File: src/rtl/multicycle_controller.sv
// Multicycle LEGv8 controller: owns the instruction register and sequences
// FETCH/DECODE/EXEC/MEM/WB, with memory wait handshakes and a bounded wait timeout.
module multicycle_controller #(
    parameter int unsigned INSTR_W    = 32,
    parameter int unsigned REG_ADDR_W = 5,
    parameter int unsigned WAIT_MAX   = 15
) (
    input  logic                  clk_i,
    input  logic                  reset_i,
    input  logic [INSTR_W-1:0]    instruction_i,
    input  logic                  imem_ready_i,
    input  logic                  dmem_ready_i,
    input  logic                  alu_zero_i,
    output logic                  imem_req_o,
    output logic                  ir_write_o,
    output logic                  pc_write_o,
    output logic                  pc_src_o,
    output logic                  mem_read_o,
    output logic                  mem_write_o,
    output logic                  mem_to_reg_o,
    output logic [1:0]            alu_op_o,
    output logic                  alu_src_o,
    output logic                  reg_write_o,
    output logic [REG_ADDR_W-1:0] read_register1_o,
    output logic [REG_ADDR_W-1:0] read_register2_o,
    output logic [REG_ADDR_W-1:0] write_register_o,
    output logic                  illegal_o,
    output logic                  mem_timeout_o
);

    localparam int unsigned OP_W  = 11;
    localparam int unsigned CNT_W = 8;

    typedef enum logic [2:0] {
        S_FETCH  = 3'd0,
        S_DECODE = 3'd1,
        S_EXEC   = 3'd2,
        S_MEM    = 3'd3,
        S_WB     = 3'd4
    } state_e;

    state_e             state_q, state_d;
    logic [INSTR_W-1:0] ir_q;
    logic [CNT_W-1:0]   cnt_q, cnt_d;

    logic [OP_W-1:0] opcode;
    logic            is_rtype, is_ldur, is_stur, is_cbz, is_b, is_legal;
    logic            wait_hit, timeout;
    logic            unused_ir;

    assign opcode    = ir_q[INSTR_W-1 -: OP_W];
    // Only opcode and register fields are consumed; immediates belong to the datapath.
    assign unused_ir = ^ir_q;

    // Opcode decode from the held instruction
    always_comb begin
        is_rtype = (opcode == 11'b10001011000) || (opcode == 11'b11001011000) ||
                   (opcode == 11'b10001010000) || (opcode == 11'b10101010000);
        is_ldur  = (opcode == 11'b11111000010);
        is_stur  = (opcode == 11'b11111000000);
        is_cbz   = (opcode[10:3] == 8'b10110100);
        is_b     = (opcode[10:5] == 6'b000101);
        is_legal = is_rtype || is_ldur || is_stur || is_cbz || is_b;
    end

    // This cycle is the WAIT_MAX-th consecutive one without ready
    assign wait_hit = (cnt_q == CNT_W'(WAIT_MAX - 1));

    always_ff @(posedge clk_i) begin
        if (reset_i) begin
            state_q <= S_FETCH;
            ir_q    <= '0;
            cnt_q   <= '0;
        end else begin
            state_q <= state_d;
            cnt_q   <= cnt_d;
            if (ir_write_o) ir_q <= instruction_i;
        end
    end

    // Next state and control outputs
    always_comb begin
        state_d          = state_q;
        cnt_d            = cnt_q;
        timeout          = 1'b0;
        imem_req_o       = 1'b0;
        ir_write_o       = 1'b0;
        pc_write_o       = 1'b0;
        pc_src_o         = 1'b0;
        mem_read_o       = 1'b0;
        mem_write_o      = 1'b0;
        mem_to_reg_o     = 1'b0;
        alu_op_o         = 2'b00;
        alu_src_o        = 1'b0;
        reg_write_o      = 1'b0;
        illegal_o        = 1'b0;
        mem_timeout_o    = 1'b0;
        read_register1_o = '0;
        read_register2_o = '0;
        write_register_o = '0;

        case (state_q)
            S_FETCH: begin
                imem_req_o = 1'b1;
                if (imem_ready_i) begin
                    ir_write_o = 1'b1;
                    pc_write_o = 1'b1;
                    state_d    = S_DECODE;
                end else if (wait_hit) begin
                    timeout = 1'b1;
                end else begin
                    cnt_d = cnt_q + CNT_W'(1);
                end
            end
            S_DECODE: begin
                if (is_legal) begin
                    state_d = S_EXEC;
                end else begin
                    illegal_o = 1'b1;
                    state_d   = S_FETCH;
                end
            end
            S_EXEC: begin
                if (is_rtype) begin
                    alu_op_o = 2'b10;
                    state_d  = S_WB;
                end else if (is_ldur || is_stur) begin
                    alu_src_o = 1'b1;
                    state_d   = S_MEM;
                end else if (is_cbz) begin
                    alu_op_o   = 2'b01;
                    pc_write_o = alu_zero_i;
                    pc_src_o   = alu_zero_i;
                    state_d    = S_FETCH;
                end else begin
                    pc_write_o = 1'b1;
                    pc_src_o   = 1'b1;
                    state_d    = S_FETCH;
                end
            end
            S_MEM: begin
                mem_read_o  = is_ldur;
                mem_write_o = is_stur;
                if (dmem_ready_i) begin
                    state_d = is_ldur ? S_WB : S_FETCH;
                end else if (wait_hit) begin
                    timeout = 1'b1;
                    state_d = S_FETCH;
                end else begin
                    cnt_d = cnt_q + CNT_W'(1);
                end
            end
            S_WB: begin
                reg_write_o  = 1'b1;
                mem_to_reg_o = is_ldur;
                state_d      = S_FETCH;
            end
            default: state_d = S_FETCH;
        endcase

        if (timeout || (state_d != state_q)) cnt_d = '0;
        mem_timeout_o = timeout;

        if (state_q != S_FETCH) begin
            read_register1_o = REG_ADDR_W'(ir_q[9:5]);
            read_register2_o = (is_stur || is_cbz) ? REG_ADDR_W'(ir_q[4:0])
                                                   : REG_ADDR_W'(ir_q[20:16]);
            write_register_o = REG_ADDR_W'(ir_q[4:0]);
        end

        // Reset forces a quiet interface regardless of state
        if (reset_i) begin
            imem_req_o       = 1'b0;
            ir_write_o       = 1'b0;
            pc_write_o       = 1'b0;
            pc_src_o         = 1'b0;
            mem_read_o       = 1'b0;
            mem_write_o      = 1'b0;
            mem_to_reg_o     = 1'b0;
            alu_op_o         = 2'b00;
            alu_src_o        = 1'b0;
            reg_write_o      = 1'b0;
            illegal_o        = 1'b0;
            mem_timeout_o    = 1'b0;
            read_register1_o = '0;
            read_register2_o = '0;
            write_register_o = '0;
        end
    end

endmodule

File: config.mk
export PLATFORM = asap7
export DESIGN_NAME = multicycle_controller
export DESIGN_NICKNAME = d
export VERILOG_FILES = /design/src/rtl/multicycle_controller.sv
export SDC_FILE = /design/constraint.sdc
export NUM_CORES = 1
export LEC_CHECK = 0
export BUFFER_PORTS_ARGS = -buffer_cell BUFx2_ASAP7_75t_R
export CAP_MARGIN = 20
export CORE_UTILIZATION = 52
export CORNER = TC
export CTS_CLUSTER_DIAMETER = 25
export CTS_CLUSTER_SIZE = 28
export DETAILED_ROUTE_END_ITERATION = 8
export GPL_TIMING_DRIVEN = 0
export PLACE_DENSITY = 0.91
export SLEW_MARGIN = 20
export SYNTH_ARGS = -nofsm -noshare
export SYNTH_HDL_FRONTEND = slang
export SYNTH_SLANG_ARGS = --single-unit
File: constraint.sdc
# times in ps, capacitances in fF
create_clock -name clk_i -period 290 [get_ports clk_i]
set_clock_uncertainty 20 [all_clocks]
set_input_delay 43.5 -clock clk_i [delete_from_list [all_inputs] [get_ports clk_i]]
set_output_delay 43.5 -clock clk_i [all_outputs]
set_load 2 [all_outputs]
# Word level (Yosys, flattened, before mapping)
# Cells that the tools add are included.
# word_totals
inputBits	37
register_bits	43
elab_cells	91
out_inout_bits	28
# classes
mux	56
n_reduce_logical	15
eq_ne	16
n_addsub	1
# op_table
cell	count
$eq A11 B11 Y1 const B	6
$mux W5	7
$mux W1	32
$mux W8	3
$pmux W8 S2	1
$mux W3	5
$pmux W3 S4	1
$logic_or A1 B1 Y1	10
$mux W2	5
$add A8 B1 Y8 const B	1
$eq A8 B4 Y1 const B	1
$eq A8 B8 Y1 const B	1
$eq A3 B2 Y1 const B	2
$eq A6 B3 Y1 const B	1
$ne A2 B2 Y1 const B	2
$pmux W1 S2	2
$eq A3 B1 Y1 const B	1
$eq A3 B3 Y1 const B	1
$logic_not A3 Y1	1
$ne A3 B3 Y1	1
$reduce_and A3 Y1	1
$reduce_bool A3 Y1	1
$reduce_bool A2 Y1	1
$reduce_or A2 Y1	1

# Longest topological paths before layout
# Gate-level depths: netlist of run 1.
# logic_depth
ltp_word	13
depth_mapped	6

# Least setup slack after synthesis of run 1
# OpenSTA, ideal clock, no wires.
# synth_timing
kind	reg-to-output
from	register state_q[0]
to	output read_register2_o[0]
arrival_time_ps	220.3
t_required_ps	226.5
stages_incl_launch_ff	7
setup_slack_ps	6.2
path_buffers	2
cell_sequence	DFFHQNx1 -> AND3x4 -> OR2x2 -> BUFx6f -> BUFx4f -> NOR2x1 -> AO21x1
# synth_via
elab_chain_cells	3
# synth_lines
item	line_no	source
from (decl)	42	state_e state_q, state_d;
from (signal assigned)	75	state_q <= state_d;
$reduce_bool A3 Y1	164	if (state_q != S_FETCH) begin
$mux W5	164	
$mux W5	172	if (reset_i) begin
to (decl)	25	output logic [REG_ADDR_W-1:0] read_register2_o,
# Every way passes these cells.

# Worst setup path in the final report of run 1
# layout_timing
from	register ir_q[28]
to	output read_register2_o[0]
# layout_via
elab_chain_cells	5
word_cells_on_any_way	6
classes_between	eq/ne: 2; mux: 3; reduce/logical: 1
# layout_lines
item	line_no	source
from (decl)	43	logic [INSTR_W-1:0] ir_q;
from (signal assigned)	77	if (ir_write_o) ir_q <= instruction_i;
$eq A11 B11 Y1 / $eq A8 B8 Y1 (equally long branches)	60, 61	
$logic_or A1 B1 Y1 (*)	166	read_register2_o = (is_stur || is_cbz) ? REG_ADDR_W'(ir_q[4:0])
$mux W5 (*)	166	
$mux W5 (*)	164	
$mux W5 (*)	172	
# Every way passes the cells marked *; elsewhere a longest branch is shown, timed or not.

==> impl_metrics.yaml, run 1 <==
synth:
  synth_top_area_share_pct: 40.4
  synth_area_per_cell_sq_um: 0.129
  netlist_area_sq_um: 26.7
  yosysSeqAreaShare_pct: 40.4
  synth_area_leaders: "DFFHQNx1, AO32x1, AND3x1"
  ys_ff_latch: 37
  synth.distinct_cells: 32
  syn_nets: 244
  synthCells: 207
  yosysWarnings: 1
  synth_area_leader_cell: "DFFHQNx1"
sta:
  slew_violations: 0
  worst_pin_slew_ps: 57.9
  final.period_utilization_pct: 121
  hold_violations: 0
  setup-violations-final: 27
  relSlewSlack_pct: 81.9
  rsz0062_at_grt: "yes"
  period_needed_ps: 350
  timing.fmax_ghz: 2.86
  setup_ws_ps: -60.2
cells_and_area:
  final_cells: 373
  fin_util_pct: 79.1
  fin_nets: 357
  num_antenna_cells: 0
  drive_above_1_share_pct: 55.5
  area_growth_pct: 48.3
grt:
  grt_pass1_vias: 2348
  grt_max_degree: 18
  grt_pass1_wl_microns: 1080
  grtUsageTotal_pct: 9.84
  grt_overflow: 0
critical_path:
  cp_top_family: "simple AND/OR/NAND/NOR gates"
  worstPathRequired_ps: 227
  start_kind: "flop"
  startpoint: "ir_q[28]"
  critical_path.cell_chain: "INVx1 -> AND4x2 -> AO32x2 -> AND3x1 -> AO21x1 -> BUFx3"
  r2r_start: "cnt_q[0]"
  crit_slowest_cell: "DFFHQNx1"
  ff2ff_setup_slack_ps: 7
  end_kind: "output port"
  path_max_fanout: 6
  slowest_delay_ps: 67
  path_buf_inv: 2
  worstPathArrival_ps: 287
  path_class: "reg2out"
placement:
  numPortBuffers: 58
  place_inst: 317
  hpwl_microns: 412
  place_worst_setup_slack_ps: -23.4
  gp_congestion: 0.525
floorplanning:
  start_util_pct: 53.4
  io_pins: 65
  rows: 26
  fp.dieH_microns: 9.17
  die_area_sq_um: 84.0
  dieWidth_microns: 9.17
  core_area_sq_um: 50.0
clock_network:
  clock_latency_ps: 53
  clkTransAtPathRegs_ps: 35
  cts_made_buffers: 5
  cts_max_level: 2
  cts_max_path_buffers: 2
  clock_sinks: 37
  cts_tree: "built"
  cts-root-buf: "BUFx2"
routing:
  ant_nets: 0
  wire_per_inst_microns: 1.86
  drt_first_pass_iters: 4
  dr.first_iter.drc_count: 44
  vias: 2437
  route.detailed.drc: 0
  routed_wl_microns: 693
  via_per_inst: 6.53
status:
  violations: "setup timing"
  outcome: "finished with violations"
pwr:
  power_leakage_nw: 41.5
  irDropWorstVdd_uv: 2520
  p_total_uw: 329
  power_density_nw_per_um2: 8310
worst_hold_path:
  hp-start: "instruction_i[28]"
  hold_path_class: "in2reg"
job:
  max_cap_violations: 0
==> cell usage after synthesis <==
master / count
NOR2x1: 15
AND5x2: 1
INVx1: 27
OA211x2: 9
OA21x2: 1
AO32x1: 17
OAI21x1: 2
NOR2x2: 5
AO22x1: 1
NAND2x2: 1
AND4x1: 7
BUFx2: 6
AND3x1: 15
AO21x1: 13
NAND2x1: 15
OR3x1: 5
AND2x4: 2
NAND3x1: 2
AO32x2: 1
OR4x2: 1
INVx2: 1
AND3x2: 4
BUFx6f: 1
BUFx4f: 1
BUFx3: 1
AND2x2: 6
DFFHQNx1: 37
OR2x2: 4
AND3x4: 1
OR4x1: 2
AND5x1: 1
XOR2x2: 2
==> power by group <==
part           leakage, nW  switching, mW  internal [mW]
Sequential            8.33        0.00800          0.159
Combinational         32.1         0.0271         0.0335
Clock                 1.02         0.0511         0.0497
Total                 41.5         0.0862          0.243
==> metrics by stage <==
| step | area [sq um] | hold slack (ps) | setup TNS (ps) |
|---|---|---|---|
| after global placement | 32.4 | 47.3 | -107 |
| after floorplan | 26.7 | 31.7 | 0 |
| final | 39.6 | 4.75 | -1021 |
| after detailed placement | 32.4 | 47.5 | -125 |
| after global routing | 39.6 | 0.619 | -1277 |
| after CTS | 38.6 | 2.85 | -922 |
==> routing by layer <==
metal	wire [microns]	vias up	track usage, %
M1	-	951	-
M2	231	1281	19.8
M3	369	162	20.9
M4	64	43	3.50
M5	28	0	3.20
M6	0	0	0
M7	0	-	0
==> flip-flops by register name, indices dropped and copies added (netlist names) <==
name	cells
cnt_q	8
ir_q	26
state_q	3
==> worst reg2reg max path: stages (launching register included) <==
cell and delay (ps):
DFFHQNx1 78, OR4x2 58, OR2x2 31, OR3x1 35
XOR2x2 36, AND2x4 18
==> path summary, 6_finish.rpt <==
path / cells past startpoint / end
setup / recovery: 6 / read_register2_o[0]
hold / removal: 3 / ir_q[28]
setup reg to reg: 5 / cnt_q[7]
hold reg to reg: 2 / ir_q[21]
==> logic make-up (layout without fill, tap and decap cells) <==
| logic type | after synthesis | count (layout) | share of synthesized area [%] |
|---|---|---|---|
| AOI/OAI and AO/OA | 44 | 44 | 17.9 |
| xor gates and xnor gates | 2 | 2 | 1.20 |
| buffers and inverters | 37 | 151 | 7.59 |
| DFF | 37 | 37 | 40.4 |
| and+or+nand+nor | 87 | 87 | 32.9 |
==> cell usage in the layout, fill, tap and decap left out, types with 2 or more instances in the layout <==
| cell type | instances |
|---|---|
| INVx1 | 25 |
| INVx2 | 3 |
| NOR2x1 | 10 |
| AO32x1 | 17 |
| AND4x2 | 2 |
| BUFx12f | 2 |
| AND2x4 | 4 |
| OA211x2 | 9 |
| NOR2x2 | 10 |
| BUFx2 | 71 |
| BUFx10 | 2 |
| NAND2x1 | 13 |
| AND3x4 | 3 |
| BUFx3 | 32 |
| NAND2x2 | 3 |
| BUFx4f | 2 |
| OR2x2 | 4 |
| AND3x2 | 5 |
| OR4x1 | 2 |
| AND2x2 | 4 |
| XOR2x2 | 2 |
| OR3x1 | 5 |
| AO21x1 | 13 |
| OAI21x1 | 2 |
| DFFHQNx1 | 36 |
| AND4x1 | 5 |
| AND3x1 | 12 |
| BUFx6f | 14 |
==> repair_timing <==
| action | CTS | global route |
|---|---|---|
| setup endpoints to repair | 27 | 28 |
| hold buffers | 27 | 0 |
| gates resized for setup | 45 | 20 |
| pin swaps | 19 | 6 |
| setup buffers | 20 | 2 |
| hold endpoints to repair | 27 | 0 |
| gates cloned | 1 | 0 |
==> cell type report <==
class / count / area [sq um]
tap: 52 / 1.52
inverter: 28 / 1.27
buffer: 8 / 0.875
multi-input combinational: 133 / 14.8
fill: 199 / 10.5
sequential: 37 / 10.8
timing repair buffer: 107 / 9.46
clock buffer: 8 / 0.846
No activity file was read; power rests on OpenSTA's default activity.
==> inputs of run 2 (changes only) <==
--- a/config.mk
+++ b/config.mk
@@ -7,6 +7,7 @@
 export LEC_CHECK = 0
 export BUFFER_PORTS_ARGS = -buffer_cell BUFx2_ASAP7_75t_R
 export CAP_MARGIN = 20
+export CORE_MARGIN = 3
 export CORE_UTILIZATION = 52
 export CORNER = TC
 export CTS_CLUSTER_DIAMETER = 25
==> impl_metrics.yaml, run 2 (same netlist as run 1, synthesis figures left out) <==
clock_network:
  cts_made_buffers: 5
  cts-root-buf: "BUFx2"
  clock_sinks: 37
  clkTransAtPathRegs_ps: 36
  cts_max_path_buffers: 2
  cts_max_level: 2
  clock_latency_ps: 54
  cts_tree: "built"
sta:
  worst_pin_slew_ps: 57.7
  rsz0062_at_grt: "yes"
  slew_violations: 0
  setup-violations-final: 27
  hold_ws_ps: 3.12
  timing.fmax_ghz: 2.88
  hold_violations: 0
  setup_ws_ps: -57.2
  relSlewSlack_pct: 82.0
  period_needed_ps: 347
  final.period_utilization_pct: 120
cells_and_area:
  layout_commonest_cell: "BUFx2"
  area_growth_pct: 45.7
  largest_reg_flops: 26
  n_fill_cell: 209
  num_antenna_cells: 0
  final_cells: 373
  drive_above_1_share_pct: 53.9
  largestRegisters: "ir_q x26, cnt_q x8, state_q x3"
  regMostFlops: "ir_q"
  fin_nets: 359
  final_cell_mix: "BUFx2, BUFx3, DFFHQNx1"
critical_path:
  start_kind: "flop"
  crit_slowest_cell: "DFFHQNx2"
  worstPathArrival_ps: 284
  path_class: "reg2out"
  path_max_fanout: 7
  worstPathRequired_ps: 227
  end_kind: "output port"
  slowest_delay_ps: 71
  critical_path.cell_chain: "AND3x4 -> OR2x2 -> BUFx6f -> NOR2x2 -> AND3x1 -> AO21x1 -> BUFx3"
status:
  outcome: "finished with violations"
  violations: "setup timing"
floorplanning:
  core_area_sq_um: 48.1
  start_util_pct: 55.5
  rows: 25
  fp.dieH_microns: 13.2
  dieWidth_microns: 13.2
  die_area_sq_um: 173
  io_pins: 65
routing:
  drt_first_pass_iters: 4
  route.detailed.drc: 0
  routed_wl_microns: 761
  dr.max_layer_used: "M5"
  drt-m2-wl_microns: 238
  wl_m3_microns: 373
  dr.first_iter.drc_count: 52
  ant_nets: 0
  wl_m4_microns: 95
  wire_per_inst_microns: 2.04
  vias: 2448
  via_per_inst: 6.56
placement:
  place_worst_setup_slack_ps: -23.4
  hpwl_microns: 547
  numPortBuffers: 58
  place_inst: 315
  gp_congestion: 0.535
pwr:
  p_total_uw: 308
  power_leakage_nw: 40.2
  power_density_nw_per_um2: 7930
  irDropWorstVdd_uv: 2480
grt:
  grt_overflow: 0
  grtUsageTotal_pct: 5.09
  grt_max_degree: 18
  grt_pass1_vias: 2381
  grt_pass1_wl_microns: 1150
worst_hold_path:
  hold_path_class: "in2reg"
job:
  max_cap_violations: 0
-- run 2: cell types whose count changed in the layout (fill, tap and decap cells not counted), moves of 2 or more --
| cell | previous run | this run |
|---|---|---|
| BUFx3 | 32 | 40 |
| NOR2x1 | 10 | 15 |
| NOR2x2 | 10 | 5 |
| BUFx6f | 14 | 11 |
| BUFx10 | 2 | 0 |
-- run 2: where the power goes --
group	internal [mW]	switching, mW
combinational	0.0348	0.0265
clock	0.0286	0.0516
sequential	0.159	0.00748
-- run 2: worst paths after layout --
check | startpoint | endpoint | slack (ps) | cells past startpoint
worst max-delay path | state_q[0] | read_register2_o[1] | -57 | 7
worst min-delay path | instruction_i[18] | ir_q[18] | 3 | 3
worst max register to register | cnt_q[0] | cnt_q[7] | 8 | 5
worst min register to register | ir_q[17] | ir_q[17] | 48 | 2
-- run 2: critical path, delay by kind of cell, from the launching register on --
family                 cells  cell delay [ps]
AND/OR/NAND/NOR            4               94
AO/OA/AOI/OAI              1               17
flip-flops                 1               71
buffers and inverters      2               45
-- run 2: stage by stage --
step	utilization, %	TNS, ps	cell area (sq um)
finish	80.8	-1005	38.9
global route	80.8	-1253	38.9
CTS	77.7	-1001	37.4
detailed placement	67.3	-127	32.4
global placement	67.3	-116	32.4
floorplan	-	0	26.7
-- run 2: metal layers --
layer	track usage (%)	vias up
M6	0	0
M4	3.66	40
M7	0	-
M1	-	956
M3	10.4	158
M5	2.40	0
M2	8.46	1294
-- run 2: timing repair --
item / in CTS / in global routing
gates cloned: 1 / 0
setup endpoints to repair: 27 / 39
pin swaps: 13 / 11
hold endpoints to repair: 27 / 0
gates resized for setup: 35 / 25
setup buffers: 15 / 9
hold buffers: 27 / 0
-- run 2: layout make-up --
cell class                      instances  area [sq um]  area share, %
Inverter                               28          1.27           3.26
Sequential cell                        37          10.8           27.8
Buffer                                  8         0.875           2.25
Tap cell                               50          1.46           3.75
Clock buffer                            7         0.554           1.42
Clock inverter                          1        0.0729          0.187
Timing Repair Buffer                  109          9.42           24.2
Multi-Input combinational cell        133          14.4           37.1
==> inputs of run 3 (changes only) <==
--- a/config.mk
+++ b/config.mk
@@ -5,10 +5,11 @@
 export SDC_FILE = /design/constraint.sdc
 export NUM_CORES = 1
 export LEC_CHECK = 0
+export ABC_AREA = 1
 export BUFFER_PORTS_ARGS = -buffer_cell BUFx2_ASAP7_75t_R
 export CAP_MARGIN = 20
 export CORE_MARGIN = 3
-export CORE_UTILIZATION = 52
+export CORE_UTILIZATION = 53
 export CORNER = TC
 export CTS_CLUSTER_DIAMETER = 25
 export CTS_CLUSTER_SIZE = 28
==> impl_metrics.yaml, run 3 <==
routing:
  drt_first_pass_iters: 3
  route.detailed.drc: 0
  wire_per_inst_microns: 2.07
  ant_nets: 0
  vias: 2538
  routed_wl_microns: 865
  via_per_inst: 6.09
  dr.first_iter.drc_count: 42
sta:
  period_needed_ps: 351
  relSlewSlack_pct: 75.4
  final.period_utilization_pct: 121
  timing.fmax_ghz: 2.85
  slew_violations: 0
  setup_ws_ps: -61.0
  final.setup.tns_ps: -916
  hold_violations: 0
  setup-violations-final: 25
  rsz0062_at_grt: "yes"
  worst_pin_slew_ps: 78.8
critical_path:
  path_class: "reg2out"
  crit_slowest_cell: "DFFHQNx1"
  cp_top_family: "simple AND/OR/NAND/NOR gates"
  critical_path.cell_chain: "BUFx3 -> NAND2x2 -> NOR2x2 -> NAND3x2 -> AO21x1 -> AOI21x1 -> BUFx3"
  cp_common_cell: "BUFx3"
  end_kind: "output port"
  path_max_fanout: 10
  r2r_start: "state_q[0]"
  reg2reg_to: "ir_q[0]"
  worstPathArrival_ps: 288
  worstPathRequired_ps: 227
  startpoint: "ir_q[26]"
  start_kind: "flop"
  slowest_delay_ps: 61
  path_buf_inv: 2
  ff2ff_setup_slack_ps: 8
  endpoint: "read_register2_o[4]"
  ff2ff_path_depth: 6
  crit_cells: 7
worst_hold_path:
  hold_path_class: "in2reg"
  hp-start: "instruction_i[21]"
synth:
  synthTopCellsByCount: "DFFHQNx1, INVx1, NOR2x1"
  synth_top_area_share_pct: 35.8
  netlist_area_sq_um: 30.1
  synth.distinct_cells: 29
  synth_area_leaders: "DFFHQNx1, NOR2x1, NAND2x1"
  synth_area_leader_cell: "DFFHQNx1"
  yosysSeqAreaShare_pct: 35.8
  ys_async_sr_fraction_pct: 0
  ys_ff_latch: 37
  synth_area_per_cell_sq_um: 0.129
  synth_ff_type: "DFFHQNx1"
  synthCells: 233
  yosysMostFrequentCell: "DFFHQNx1"
  yosysWarnings: 1
  syn_nets: 270
cells_and_area:
  n_fill_cell: 211
  fin_nets: 399
  finalInstanceArea_sq_um: 44.4
  drive_above_1_share_pct: 53.2
  num_antenna_cells: 0
  layout_commonest_cell: "BUFx2"
  regMostFlops: "ir_q"
  final_cell_mix: "BUFx2, BUFx3, DFFHQNx1"
  final_cells: 417
  area_growth_pct: 47.4
  largestRegisters: "ir_q x26, cnt_q x8, state_q x3"
  fin_util_pct: 81.2
  largest_reg_flops: 26
floorplanning:
  fp.dieH_microns: 13.5
  rows: 27
  dieWidth_microns: 13.5
  die_area_sq_um: 183
  core_area_sq_um: 54.7
  io_pins: 65
  start_util_pct: 55.1
status:
  violations: "setup timing"
  outcome: "finished with violations"
placement:
  gp_congestion: 0.530
  place_inst: 345
  place_worst_setup_slack_ps: -5.05
  dpl_cell_area_sq_um: 35.9
  hpwl_microns: 582
  numPortBuffers: 58
pwr:
  irDropWorstVdd_uv: 2910
  power_density_nw_per_um2: 8450
  power_leakage_nw: 45.0
clock_network:
  cts_made_buffers: 5
  clock_latency_ps: 56
  clock_sinks: 37
  cts-root-buf: "BUFx2"
  clkTransAtPathRegs_ps: 37
  cts_max_level: 2
  cts_max_path_buffers: 2
  cts_tree: "built"
grt:
  grt_pass1_vias: 2446
  grtUsageTotal_pct: 5.46
  grt_max_degree: 20
  grt_pass1_wl_microns: 1260
  grt_overflow: 0
job:
  max_cap_violations: 0
==> run 3: changes by cell type after synthesis, moves of 4 or more <==
cell     delta
AND2x2      +4
INVx1       +5
AND3x2      -4
NAND2x1    +13
NAND3x1     +5
AO21x1      -7
NOR2x1     +17
AOI21x1     +9
AND3x1     -13
==> run 3: power by group <==
| group | switching (mW) | internal [mW] |
|---|---|---|
| clock network | 0.0545 | 0.0804 |
| logic | 0.0355 | 0.0380 |
| registers | 0.00746 | 0.159 |
==> run 3: tightest hold or removal path, stage by stage <==
cell    delay, ps
BUFx2          15
BUFx2          17
AO32x1         21
==> run 3: through the flow <==
stage          power (mW)  hold slack [ps]
3_5_place_dp        0.225             46.3
2_1_floorplan       0.211             30.3
3_3_place_gp        0.224             45.7
6_report            0.375             2.53
4_1_cts             0.368            0.711
5_1_grt             0.383           -0.105
==> run 3: logic make-up after synthesis <==
group,Yosys count,share of synthesized area [%]
and+or+nand+nor,102,36.7
buffers and inverters,44,8.13
AOI/OAI and AO/OA,46,17.2
DFF,37,35.8
xor gates and xnor gates,4,2.13
==> run 3: worst min path at each step <==
| stage | endpoint | cells after the start |
|---|---|---|
| 6_report | ir_q[21] | 3 |
| 2_1_floorplan | state_q[2] | 2 |
| 3_5_place_dp | ir_q[19] | 2 |
| 5_1_grt | ir_q[22] | 3 |
| 4_1_cts | ir_q[29] | 3 |
| 3_3_place_gp | ir_q[16] | 2 |
==> run 3: routing by layer <==
metal	vias up	GRT usage, %	wire length [microns]
M7	-	0	0
M6	0	0	0
M5	0	2.18	36
M4	29	3.69	118
M3	143	11.4	445
M2	1340	9.34	264
M1	1026	-	-
==> run 3: what timing repair did <==
action                                 4_1_cts  5_1_grt
endpoints found under the hold margin       27        6
setup endpoints to repair                   27       26
hold buffers                                27        6
setup buffers                               21       10
gates resized for setup                     57        7
gates cloned                                 1        0
pin swaps                                   22        8
==> run 3: layout make-up <==
cell class | instances | area, sq um | share of cell area (%)
buffer | 8 | 0.860 | 1.94
inverter | 35 | 1.69 | 3.81
sequential | 37 | 10.8 | 24.3
timing repair buffer | 123 | 10.7 | 24.1
clock buffer | 8 | 1.21 | 2.72
tap | 54 | 1.57 | 3.54
multi-input combinational | 152 | 17.6 | 39.6
